[src/rtl/dma_arbiter.sv]
// rtl/dma_arbiter.sv - round-robin arbiter sharing one DMA engine among NREQ requesters
// Latches the winner's descriptors, pulses s_dma, waits for f_dma, returns done; keeps perf counters.
module dma_arbiter #(
    parameter int NREQ = 4,
    parameter int OPW  = 3,
    parameter int IW   = 32
) (
    input  logic                 clk,
    input  logic                 rst,
    input  logic [NREQ-1:0]      req,
    input  logic [NREQ*OPW-1:0]  req_op,
    input  logic [NREQ*IW-1:0]   req_info1,
    input  logic [NREQ*IW-1:0]   req_mem_info1,
    input  logic [NREQ*IW-1:0]   req_info2,
    input  logic [NREQ*IW-1:0]   req_mem_info2,
    output logic [NREQ-1:0]      done,
    output logic [NREQ-1:0]      grant,
    output logic                 s_dma,
    output logic [OPW-1:0]       dma_op,
    output logic [IW-1:0]        dma_info1,
    output logic [IW-1:0]        dma_mem_info1,
    output logic [IW-1:0]        dma_info2,
    output logic [IW-1:0]        dma_mem_info2,
    input  logic                 f_dma,
    output logic                 busy,
    output logic [63:0]          cnt_busy,
    output logic [63:0]          cnt_stall
);

    localparam int PW = (NREQ > 1) ? $clog2(NREQ) : 1;

    typedef enum logic [1:0] {S_IDLE, S_BUSY, S_DONE} state_t;

    state_t            r_state;
    logic [PW-1:0]     r_ptr;
    logic [PW-1:0]     r_gidx;
    logic [NREQ-1:0]   r_grant;
    logic [NREQ-1:0]   r_done;
    logic              r_s_dma;
    logic [OPW-1:0]    r_op;
    logic [IW-1:0]     r_info1;
    logic [IW-1:0]     r_mem_info1;
    logic [IW-1:0]     r_info2;
    logic [IW-1:0]     r_mem_info2;
    logic [63:0]       r_cnt_busy;
    logic [63:0]       r_cnt_stall;

    logic              w_found;
    logic [PW-1:0]     w_g;
    logic [PW-1:0]     w_idx;
    logic [OPW-1:0]    w_op;
    logic [IW-1:0]     w_info1;
    logic [IW-1:0]     w_mem_info1;
    logic [IW-1:0]     w_info2;
    logic [IW-1:0]     w_mem_info2;

    // Scan farthest-first so the candidate closest to r_ptr is the last to overwrite w_g.
    always_comb begin
        w_found = 1'b0;
        w_g     = '0;
        w_idx   = '0;
        for (int k = NREQ - 1; k >= 0; k--) begin
            w_idx = PW'((int'(r_ptr) + k) % NREQ);
            if (req[w_idx]) begin
                w_found = 1'b1;
                w_g     = w_idx;
            end
        end
    end

    always_comb begin
        w_op        = '0;
        w_info1     = '0;
        w_mem_info1 = '0;
        w_info2     = '0;
        w_mem_info2 = '0;
        for (int i = 0; i < NREQ; i++) begin
            if (w_g == PW'(i)) begin
                w_op        = req_op[i*OPW +: OPW];
                w_info1     = req_info1[i*IW +: IW];
                w_mem_info1 = req_mem_info1[i*IW +: IW];
                w_info2     = req_info2[i*IW +: IW];
                w_mem_info2 = req_mem_info2[i*IW +: IW];
            end
        end
    end

    always_ff @(posedge clk or posedge rst) begin
        if (rst) begin
            r_state     <= S_IDLE;
            r_ptr       <= '0;
            r_gidx      <= '0;
            r_grant     <= '0;
            r_done      <= '0;
            r_s_dma     <= 1'b0;
            r_op        <= '0;
            r_info1     <= '0;
            r_mem_info1 <= '0;
            r_info2     <= '0;
            r_mem_info2 <= '0;
        end else begin
            case (r_state)
                S_IDLE: begin
                    if (w_found) begin
                        r_gidx      <= w_g;
                        r_grant     <= NREQ'(1) << w_g;
                        r_s_dma     <= 1'b1;
                        r_op        <= w_op;
                        r_info1     <= w_info1;
                        r_mem_info1 <= w_mem_info1;
                        r_info2     <= w_info2;
                        r_mem_info2 <= w_mem_info2;
                        r_state     <= S_BUSY;
                    end
                end
                S_BUSY: begin
                    r_s_dma <= 1'b0;
                    if (f_dma) begin
                        r_done  <= r_grant;
                        r_ptr   <= (r_gidx == PW'(NREQ - 1)) ? '0 : r_gidx + PW'(1);
                        r_state <= S_DONE;
                    end
                end
                S_DONE: begin
                    r_done  <= '0;
                    r_grant <= '0;
                    r_state <= S_IDLE;
                end
                default: r_state <= S_IDLE;
            endcase
        end
    end

    always_ff @(posedge clk or posedge rst) begin
        if (rst) begin
            r_cnt_busy  <= '0;
            r_cnt_stall <= '0;
        end else begin
            if (r_state == S_BUSY)
                r_cnt_busy <= r_cnt_busy + 64'd1;
            if (|(req & ~r_grant))
                r_cnt_stall <= r_cnt_stall + 64'd1;
        end
    end

    assign done          = r_done;
    assign grant         = r_grant;
    assign s_dma         = r_s_dma;
    assign dma_op        = r_op;
    assign dma_info1     = r_info1;
    assign dma_mem_info1 = r_mem_info1;
    assign dma_info2     = r_info2;
    assign dma_mem_info2 = r_mem_info2;
    assign busy          = (r_state != S_IDLE);
    assign cnt_busy      = r_cnt_busy;
    assign cnt_stall     = r_cnt_stall;

endmodule

[config.mk]
export PLATFORM = ihp-sg13g2
export DESIGN_NAME = dma_arbiter
export DESIGN_NICKNAME = d
export VERILOG_FILES = /design/src/rtl/dma_arbiter.sv
export SDC_FILE = /design/constraint.sdc
export NUM_CORES = 1
export LEC_CHECK = 0
export ABC_CLOCK_PERIOD_IN_PS = 12800
export BUFFER_PORTS_ARGS = -buffer_cell sg13g2_buf_2
export CAP_MARGIN = 40
export CORE_MARGIN = 25
export CORE_UTILIZATION = 40
export CTS_CLUSTER_DIAMETER = 150
export DETAILED_ROUTE_END_ITERATION = 10
export PLACE_DENSITY = 0.71
export SLEW_MARGIN = 30
export SYNTH_ARGS = -nofsm -noshare
export SYNTH_HDL_FRONTEND = slang
export SYNTH_SLANG_ARGS = --single-unit
[constraint.sdc]
create_clock -name clk -period 12.8 [get_ports clk]
set_clock_uncertainty 0.15 [all_clocks]
set_input_delay 1.92 -clock clk [delete_from_list [all_inputs] [get_ports clk]]
set_output_delay 1.92 -clock clk [all_outputs]
set_load 0.005 [all_outputs]
---- Word level (Yosys, flattened, before mapping) ----
Cells that the tools add are included.
operators by class
  add/subtract/negate cells ............... 6
  $mul .................................... 0
  divide/modulo/power cells ............... 0
  $lt $le $gt $ge ......................... 4
  equal/unequal tests ..................... 8
  shift-type cells ........................ 1
  mux-type cells .......................... 46
  bitwise gates (word level) .............. 2
  reduce and logical (&&, ||, !) cells .... 13
operators by type and width
  kind                   number
  $mux 32                16
  $add 64x1->64 const B  2
  $pmux 4 s2             2
  $mux 2                 7
  $lt 2x3->1 const B     4
  $mux 3                 4
  $reduce_and 2->1       6
  $mux 1                 9
  $bmux 1 s2             4
  $eq 2x2->1 const B     4
  $mux 4                 2
  $reduce_bool 2->1      4
  $add 2x1->2 const B    2
  $add 2x2->2 const B    2
  $and 4x4->4            1
  $eq 2x1->1 const B     2
  $logic_not 2->1        2
  $ne 2x2->1 const B     2
  $not 4->4              1
  $pmux 2 s2             1
  $reduce_or 4->1        1
  $shl 1x2->4 const A    1
  $pmux 1 s2             1
word-level totals
  flip-flop bits (word level) ............. 274
  latch bits .............................. 0
  bits in writable memories ............... 0
  memory bits (read-only) ................. 0
  input bits .............................. 531
  word-level logic and storage cells ...... 93
  memories kept ........................... 0

---- Longest topological paths before layout ----
Gate-level depths: netlist of run 1.
  word-level depth ........................ 12
  gate-level depth with buffers ........... 11

---- Worst setup path after synthesis of run 1 ----
Ideal clock, no wire load.
  kind .................................... input-to-reg
  start ................................... input port req[3]
  end ..................................... register r_mem_info2[10], in the netlist dma_mem_info2[10]
  library setup time ...................... 0.120 ns
  data arrival time ....................... 2.864 ns
  data required time ...................... 12.530 ns
  path slack .............................. 9.666 ns
  stages on the path ...................... 9
  cells stage by stage .................... nor2b_1 nand3_1 nand3_1 buf_2 buf_4 buf_1 mux2_1 a22oi_1 nand2_1
between the ends
  word-level cells in the longest chain between the ends .. 11
  elaborated cells between the ends (all ways) .. 25
ends and longest elaborated chain
  what                          RTL line  RTL
  start, declared               10        input logic [NREQ-1:0] req,
  $bmux 1 s2                    64        if (req[w_idx]) begin
  $mux 1 (implied by the code)  64
  $mux 2 (4 in series)          64
  $logic_not 2->1               78        if (w_g == PW'(i)) begin
  $mux 32 (4 in series)         78
  end signal, assigned          112       r_mem_info2 <= w_mem_info2;
  end, declared                 44        logic [IW-1:0] r_mem_info2;
Several ways; a longest one is shown, not always the timed one. The select of a mux whose other input is x is not followed.
A chain may end at the register's enable or synchronous reset.

---- Worst setup path after layout of run 1 ----
  start ................................... input port req[3]
  end ..................................... register r_info1[3], in the netlist dma_info1[3]
between the ends
  word-level cells in the longest chain between the ends .. 11
  elaborated cells between the ends (all ways) .. 25
ends and longest elaborated chain
  what                          RTL line  RTL
  $bmux 1 s2                    64
  $mux 1 (implied by the code)  64
  $mux 2 (4 in series)          64
  $logic_not 2->1               78
  $mux 32 (4 in series)         78
  end signal, assigned          109       r_info1 <= w_info1;
  end, declared                 41        logic [IW-1:0] r_info1;
Several ways; a longest one is shown, not always the timed one. The select of a mux whose other input is x is not followed.

==> impl_metrics.ini, run 1 <==
[clocking]
clk_transition_reported_paths_ps = 30
htreeDepth = 3
cts_resized = 0
cts_hold_buffers = 0
cts_sinks = 274
clk-insertion-delay-late_ps = 310
cts-root-buf = buf_8
cts.path.max_buffers = 3
postCtsSetupBuffers = 0
cts_tree = built
numCtsBuffers = 44

[run]
drv_cap = 0

[logic_synthesis]
syn_inst = 1452
seq_area_frac_synth_pct = 49.78
ys_ff_latch = 274
synth.most_common_cell = nand2_1
synth_top_cell_by_area = dfrbpq_1
synth.area.top_cells = dfrbpq_1 (50%), mux2_1 (18%), nand2_1 (8.5%)
yosys_warnings = 1
synth_cell_type_count = 33
synth_top_area_share_pct = 49.78
synthesis.area_um2 = 26970
synth_nets = 1983
ys_top_cells_by_count = nand2_1 (315), dfrbpq_1 (274), mux2_1 (262)
synth_top_flop_cell = dfrbpq_1
synth.avg_cell_area_um2 = 18.57

[drt]
metal2Wirelength_mm = 46.99
drc = 0
wl_per_cell_um = 42.07
metal3WireLength_mm = 48.65
drtAntennaViolNets = 0
first_iter_violations = 1060
dr.max_layer_used = Metal5
metal4_length_mm = 3.399
drt-pass1-iter-count = 4
wl_mm = 99.32
avgViaCountPerCell = 6.228
vias = 14700

[timing]
final_hold_viol_count = 0
rsz0062_at_grt = false
tightest_slew_ps = 423.1
fin_hold_ws_ps = 129.4
totalNegativeSetupSlack_ps = 0
fmax_ghz = 0.2185
slew_violations = 0
period_needed_ps = 4577
max-slew-margin-rel_pct = 83.13
finalCritPeriodShare_pct = 35.76
drv_fanout = 0
setup_viol = 0

[floorplanning]
die_y_um = 309.7
die_w_um = 309.7
initial_core_util_pct = 40.48
num_rows = 68
coreArea_um2 = 66620
io_pins = 800
die_area_um2 = 95880
taps = 0

[placement]
gp_congestion = 0.7303
hpwlAfterDp_mm = 86.73
portBuffers = 799
place_inst = 2311

[critical_path]
cp-end-kind = flop
cp.required_ps = 12830
crit_type = input pin to flop
critPathLaunchType = input pin
worst_ep_arrival_time_ps = 4610
path_max_fanout = 8

[cells_and_area]
fin_cells = 2361
diodes = 0
syn_to_final_growth_pct = 35.52
layout.nets = 2888
fillers = 3612
drive_gt1_share_pct = 36.55
post-route-util_pct = 54.85

[pwr]
ir_worst_vdd_uv = 4821
power.leakage_nw = 2147
p_per_area_nw_per_um2 = 95.60

[global_routing]
grt_use_total_pct = 12.90
grt_pass1_vias = 15350
grt.overflow.total = 0
grt_max_degree = 9
antenna_found_initial = 0
grt_first_pass_wirelength_mm = 135.4

[status]
status = finished, final reports clean

[hold_path]
worst_hold_path_type = flop to flop
[layout make-up]
cell class | count | area (um2) | area share, %
inverter | 32 | 174.2 | 0.4766
timing repair buffer | 956 | 8388 | 22.95
clock buffer | 50 | 2072 | 5.670
sequential | 274 | 13420 | 36.73
multi-input combinational | 1049 | 12490 | 34.17
[worst max-delay path: stages]
cell and delay, ps:
buf_2 80, nor2b_1 90, nand3_1 100, nand3_1 120
buf_1 200, buf_1 250, buf_1 240, buf_1 210
buf_1 260, buf_1 260, buf_1 250, buf_1 240
mux2_1 220, a22oi_1 90, nand2_1 70
[sequential cells by signal, indices dropped and copies added (netlist names)]
signal / cells
cnt_busy: 64
cnt_stall: 64
dma_info1: 32
dma_info2: 32
dma_mem_info1: 32
dma_mem_info2: 32
dma_op: 3
done: 4
grant: 4
r_gidx: 2
r_ptr: 2
r_state: 2
s_dma: 1
[layout by cell type, fill, tap and decap left out, types with 3 or more instances in the layout]
cell        n
nor4_1      7
nor2_1     27
buf_2     799
o21ai_1     9
and3_1      9
or2_1       6
xnor2_1    92
buf_16     41
buf_1     157
dfrbpq_1  274
a21o_1      5
buf_8       9
nor3_1     27
inv_1      32
nand3b_1    3
a22oi_1   137
nand4_1    25
mux2_1    262
and4_1      6
xor2_1     37
nand2_1   315
nand3_1    44
nor2_2      3
nand2b_1    7
nor3_2      8
and2_1     10
[stage by stage]
stage / instance area, um2 / worst slack, ps / power (mW)
global placement: 34470 / 8094 / 2.692
global route: 36550 / 8078 / 3.633
CTS: 36550 / 8320 / 3.486
floorplan: 26970 / 5897 / 2.229
detailed placement: 34470 / 7980 / 2.714
finish: 36550 / 8223 / 3.494
[kinds of logic (layout without fill, tap and decap cells)]
| family | after synthesis | after routing | share of synthesized area [%] |
|---|---|---|---|
| xor+xnor | 129 | 129 | 6.945 |
| simple gates | 504 | 504 | 15.55 |
| mux | 262 | 262 | 17.63 |
| compound gates | 154 | 154 | 6.172 |
| buf+inv | 129 | 1038 | 3.917 |
| flops | 274 | 274 | 49.78 |
[worst paths after layout]
kind                                                   start                      endpoint  slack (ps)  depth (start not counted)
min in group asynchronous                                rst     dma_info1[14]$_DFFE_PP0P_        1810                          2
worst max-delay path                                  req[3]      dma_info1[3]$_DFFE_PP0P_        8220                         15
worst max register to register          r_ptr[1]$_DFFE_PP0P_      dma_info1[3]$_DFFE_PP0P_        9630                         14
max in group asynchronous                                rst  dma_mem_info2[6]$_DFFE_PP0P_        9190                          8
worst min-delay path            dma_mem_info1[8]$_DFFE_PP0P_  dma_mem_info1[8]$_DFFE_PP0P_         130                          2
worst min register to register  dma_mem_info1[8]$_DFFE_PP0P_  dma_mem_info1[8]$_DFFE_PP0P_         130                          2
[power breakdown]
| part | total (mW) | internal (mW) | switching (mW) |
|---|---|---|---|
| Clock | 0.775 | 0.515 | 0.258 |
| Combinational | 1.12 | 0.523 | 0.593 |
| Sequential | 1.60 | 1.50 | 0.101 |
[metal layers]
layer | vias to the layer above | track usage (%)
Metal1 | 7086 | -
Metal2 | 7159 | 28.68
Metal3 | 447 | 22.78
Metal4 | 12 | 0.5345
Metal5 | - | 0.1269
(Power assumes the default switching activity.)
==> run 2, diff against run 1 <==
--- a/config.mk
+++ b/config.mk
@@ -5,14 +5,15 @@
 export SDC_FILE = /design/constraint.sdc
 export NUM_CORES = 1
 export LEC_CHECK = 0
-export ABC_CLOCK_PERIOD_IN_PS = 12800
+export ABC_AREA = 1
+export ABC_CLOCK_PERIOD_IN_PS = 4200
 export BUFFER_PORTS_ARGS = -buffer_cell sg13g2_buf_2
 export CAP_MARGIN = 40
 export CORE_MARGIN = 25
 export CORE_UTILIZATION = 40
 export CTS_CLUSTER_DIAMETER = 150
 export DETAILED_ROUTE_END_ITERATION = 10
-export PLACE_DENSITY = 0.71
+export PLACE_DENSITY = 0.72
 export SLEW_MARGIN = 30
 export SYNTH_ARGS = -nofsm -noshare
 export SYNTH_HDL_FRONTEND = slang
==> constraint.sdc (replaced) <==
create_clock -name clk -period 4.2 [get_ports clk]
set_clock_uncertainty 0.15 [all_clocks]
set_input_delay 0.63 -clock clk [delete_from_list [all_inputs] [get_ports clk]]
set_output_delay 0.63 -clock clk [all_outputs]
set_load 0.005 [all_outputs]
==> impl_metrics.ini, run 2 <==
[global_routing]
grt.overflow.total = 0
grt_use_total_pct = 13.61
antenna_found_initial = 0
grt_first_pass_wirelength_mm = 155.8
metal2_usage_pct = 30.17
use_metal3_pct = 24.13
busiest_layer = Metal2
grt_max_degree = 9
grt_pass1_vias = 18770
grt.metal4_usage_pct = 0.6632

[hold_path]
worst_hold_path_type = flop to flop

[critical_path]
path_max_fanout = 8
reg2reg_setup_slack_ps = 1290
worst_ep_arrival_time_ps = 2950
crit_top_cell = nor2_1
slowest_stage = nor2_1
critPathMaxStageDelay_ps = 590
critPathLaunchType = flop
cp_cell_sequence = buf_1 -> nor2_1 -> nor2_1 -> nand2_1 -> nand3_1 -> nand3_1 -> nand2_1 -> nand2_1 -> nor2_1 -> buf_2 -> buf_1 -> buf_1 -> nand2_1 -> nand3_1 -> nor2_1 -> nor2_1
crit_type = flop to flop
cp-end-kind = flop
cp.required_ps = 4230

[timing]
slew_violations = 0
totalNegativeSetupSlack_ps = 0
max-slew-margin-rel_pct = 72.24
rsz0062_at_grt = false
period_needed_ps = 2914
drv_fanout = 0
final_hold_viol_count = 0
setup_slack_ps = 1286
fmax_ghz = 0.3431
tightest_slew_ps = 696.2
finalCritPeriodShare_pct = 69.39
fin_hold_ws_ps = 135.5
setup_viol = 0

[floorplanning]
die_w_um = 321.4
die_area_um2 = 103300
io_pins = 800
num_rows = 71
initial_core_util_pct = 40.57
taps = 0
coreArea_um2 = 72660
die_y_um = 321.4

[clocking]
postCtsSetupBuffers = 0
clk_transition_reported_paths_ps = 30
cts_sinks = 274
clk-insertion-delay-late_ps = 310
numCtsBuffers = 44
htreeDepth = 3
cts_hold_buffers = 0
cts.path.max_buffers = 3
cts_tree = built
cts-root-buf = buf_8
cts_resized = 0

[pwr]
ir_worst_vdd_uv = 8039
internal_power_mw = 8.575
power.leakage_nw = 2329
pwr-share-comb_pct = 46.4
p_per_area_nw_per_um2 = 353.0
sequentialPowerShare_pct = 36.4
power.switching_mw = 5.241
clock_power_share_pct = 17.2
swShare_pct = 37.93

[logic_synthesis]
synth_cell_type_count = 29
synth_top_area_share_pct = 45.54
seq_area_frac_synth_pct = 45.54
synth_top_flop_cell = dfrbpq_1
synth_top_cell_by_area = dfrbpq_1
synth.area.top_cells = dfrbpq_1 (46%), nand3_1 (11%), nor2_1 (10%)
syn_inst = 2127
synthesis.area_um2 = 29470
synth.most_common_cell = nor2_1
ys_ff_latch = 274
synth_nets = 2658
synth.avg_cell_area_um2 = 13.86
yosys_warnings = 1
ys_top_cells_by_count = nor2_1 (407), nand3_1 (355), dfrbpq_1 (274)

[drt]
drt-pass1-iter-count = 5
first_iter_violations = 1293
wl_mm = 112.2
vias = 18460
drc = 0
wl_per_cell_um = 36.69
avgViaCountPerCell = 6.038
drtAntennaViolNets = 0

[cells_and_area]
final_common_cell = buf_2
diodes = 0
mostFrequentLayoutCells = buf_2 (808), nor2_1 (407), nand3_1 (355)
post-route-util_pct = 53.87
drive_gt1_share_pct = 29.40
layout.nets = 3585
syn_to_final_growth_pct = 32.80

[placement]
portBuffers = 799
hpwlAfterDp_mm = 96.72
gp_congestion = 0.6929
place_ws_ps = 1006

[status]
status = finished, final reports clean

[run]
drv_cap = 0
run 2: worst paths after layout:
kind / from / end / cells after the start
setup / recovery: r_ptr[0]$_DFFE_PP0P_ / dma_info1[1]$_DFFE_PP0P_ / 16
hold / removal: cnt_stall[53]$_DFFE_PP0P_ / cnt_stall[53]$_DFFE_PP0P_ / 1
setup reg to reg: r_ptr[0]$_DFFE_PP0P_ / dma_info1[1]$_DFFE_PP0P_ / 16
hold reg to reg: cnt_stall[53]$_DFFE_PP0P_ / cnt_stall[53]$_DFFE_PP0P_ / 1
max in group asynchronous: rst / dma_mem_info2[25]$_DFFE_PP0P_ / 6
min in group asynchronous: rst / grant[3]$_DFFE_PP0P_ / 2
run 2: logic make-up (layout without fill, tap and decap cells):
logic type / count (synthesis) / in the layout / share of synthesized area (%)
AND/OR/NAND/NOR: 1349 / 1349 / 38.57
XOR/XNOR: 91 / 91 / 4.482
flip-flops: 274 / 274 / 45.54
buffers and inverters: 276 / 1207 / 7.160
AO/OA/AOI/OAI: 137 / 137 / 4.241
run 2: layout make-up:
class                      count  area, um2
multi-input combinational   1577      13940
timing repair buffer        1041       9045
inverter                     116      660.4
sequential                   274      13420
fill                        4180      33520
clock buffer                  50       2072
run 2: worst max-delay path, delay by kind of cell (launching register included):
family,cells,cell delay [ps]
AND/OR/NAND/NOR,12,1570
buffers and inverters,4,850
flip-flops,1,210
run 2: metrics by stage:
stage / total power, mW / cells / area, um2
after global routing: 14.65 / 3058 / 39140
after floorplan: 8.762 / 2127 / 29470
final: 13.82 / 3058 / 39140
after global placement: 11.25 / 3008 / 37070
after CTS: 13.74 / 3058 / 39140
after detailed placement: 11.36 / 3008 / 37070
run 2: power by group through the flow:
stage,sequential (mW),combinational (mW),clock [mW]
6_report,5.03,6.41,2.38
5_1_grt,5.09,7.07,2.49
4_1_cts,5.03,6.32,2.39
3_5_place_dp,5.04,6.32,0
3_3_place_gp,5.03,6.23,0
2_1_floorplan,4.96,3.80,0
run 2: routing by layer:
metal / share of wire (%) / routed length [um]
Metal2: 46 / 51590
Metal3: 49 / 55290
Metal4: 4.4 / 4954
Metal5: 0.31 / 352
==> run 3, diff against run 2 <==
--- a/config.mk
+++ b/config.mk
@@ -6,7 +6,7 @@
 export NUM_CORES = 1
 export LEC_CHECK = 0
 export ABC_AREA = 1
-export ABC_CLOCK_PERIOD_IN_PS = 4200
+export ABC_CLOCK_PERIOD_IN_PS = 2300
 export BUFFER_PORTS_ARGS = -buffer_cell sg13g2_buf_2
 export CAP_MARGIN = 40
 export CORE_MARGIN = 25
==> constraint.sdc (replaced) <==
create_clock -name clk -period 2.3 [get_ports clk]
set_clock_uncertainty 0.15 [all_clocks]
set_input_delay 0.345 -clock clk [delete_from_list [all_inputs] [get_ports clk]]
set_output_delay 0.345 -clock clk [all_outputs]
set_load 0.005 [all_outputs]
==> impl_metrics.ini, run 3 (synthesized netlist as in run 2, its figures left out) <==
[status]
status = finished, final reports clean

[pwr]
power_mw = 26.39
power.leakage_nw = 2290
p_per_area_nw_per_um2 = 660.2
ir_worst_vdd_uv = 26720

[clocking]
clk-insertion-delay-late_ps = 320
cts_hold_buffers = 0
numCtsBuffers = 44
cts.path.max_buffers = 3
cts-root-buf = buf_8
htreeDepth = 3
cts_sinks = 274
cts_tree = built
clk_transition_reported_paths_ps = 30

[cells_and_area]
diodes = 0
layout.nets = 3635
final_cell_area_um2 = 39980
fillers = 4192
syn_to_final_growth_pct = 35.64
post-route-util_pct = 55.02
mostFrequentLayoutCells = buf_2 (836), nor2_1 (405), nand3_1 (355)
seqCellArea_um2 = 13420
final_common_cell = buf_2
drive_gt1_share_pct = 31.05
multi_input_area_um2 = 13970
fin_cells = 3108

[floorplanning]
io_pins = 800
die_w_um = 321.4
coreArea_um2 = 72660
initial_core_util_pct = 40.57
die_y_um = 321.4
num_rows = 71
die_area_um2 = 103300
taps = 0

[placement]
hpwlAfterDp_mm = 98.56
gp_congestion = 0.7045
portBuffers = 799
place_ws_ps = -123.2
placed_area_um2 = 37820
place_inst = 3056

[critical_path]
path_max_fanout = 8
cp-end-kind = flop
crit_type = flop to flop
critPathLaunchType = flop
worst_ep_arrival_time_ps = 2200
r2r_cells = 17
cp.required_ps = 2340

[drt]
metal3WireLength_mm = 55.91
wl_per_cell_um = 36.85
first_iter_violations = 1585
vias = 18930
dr.max_layer_used = Metal5
metal2Wirelength_mm = 51.67
drt-pass1-iter-count = 5
metal4_length_mm = 6.110
avgViaCountPerCell = 6.090
drc = 0
wl_mm = 114.5
drtAntennaViolNets = 0

[global_routing]
grt_use_total_pct = 13.92
grt_max_degree = 9
grt_pass1_vias = 19210
grt.overflow.total = 0
antenna_found_initial = 0
grt_first_pass_wirelength_mm = 158.9

[timing]
max-slew-margin-rel_pct = 85.35
totalNegativeSetupSlack_ps = 0
period_needed_ps = 2158
fmax_ghz = 0.4634
finalCritPeriodShare_pct = 93.83
drv_fanout = 0
fin_hold_ws_ps = 89.77
slew_violations = 0
final_hold_viol_count = 0
rsz0062_at_grt = true
setup_slack_ps = 141.9
tightest_slew_ps = 367.4
setup_viol = 0

[hold_path]
worst_hold_path_type = input pin to flop
hold_path_depth = 2

[run]
drv_cap = 0
-- run 3: cell count changes in the layout (fill, tap and decap cells not counted), moves of 2 or more --
cell / before / now
buf_2: 808 / 836
buf_8: 10 / 27
buf_4: 1 / 17
buf_1: 231 / 220
nand2_1: 250 / 248
nand2_2: 9 / 11
nor2_1: 407 / 405
nor2_2: 7 / 9
-- run 3: final cells by class --
class / count / area share [%]
Multi-Input combinational cell: 1577 / 34.93
Timing Repair Buffer: 1091 / 24.64
Clock buffer: 50 / 5.183
Sequential cell: 274 / 33.58
Inverter: 116 / 1.661
-- run 3: worst paths after layout --
kind | start | end | slack (ps)
min in group asynchronous | rst | cnt_stall[55]$_DFFE_PP0P_ | 130
max in group asynchronous | rst | cnt_stall[1]$_DFFE_PP0P_ | 1170
hold reg to reg | cnt_stall[63]$_DFFE_PP0P_ | cnt_stall[63]$_DFFE_PP0P_ | 130
setup / recovery | r_ptr[0]$_DFFE_PP0P_ | dma_info1[10]$_DFFE_PP0P_ | 140
hold / removal | f_dma | r_state[0]$_DFFE_PP0P_ | 90
setup reg to reg | r_ptr[0]$_DFFE_PP0P_ | dma_info1[10]$_DFFE_PP0P_ | 140
-- run 3: power breakdown --
part	internal [mW]	switching (mW)
sequential	8.54	0.655
clock	2.87	1.50
combinational	5.11	7.73
-- run 3: layer usage --
| metal | vias up | track usage, % |
|---|---|---|
| Metal1 | 9139 | - |
| Metal3 | 831 | 24.46 |
| Metal5 | - | 0.2056 |
| Metal2 | 8911 | 30.74 |
| Metal4 | 46 | 0.8568 |
-- run 3: critical path: stages, from the launching register on --
cell and delay (ps):
dfrbpq_1 210, buf_4 140, nand2_1 50, inv_1 60, nor2_1 60, nand2b_1 110
nand2_1 90, a22oi_1 70, buf_2 110, inv_1 90, buf_8 120, buf_8 100
buf_4 120, nand4_1 260, nand3_1 110, buf_1 90, nor2_1 30, nor2_1 60
-- run 3: timing repair --
| action | in CTS | in global routing |
|---|---|---|
| endpoints found under the setup margin | 71 | 122 |
| pin swaps | 0 | 3 |
| gates resized for setup | 4 | 12 |
| setup buffers | 1 | 2 |
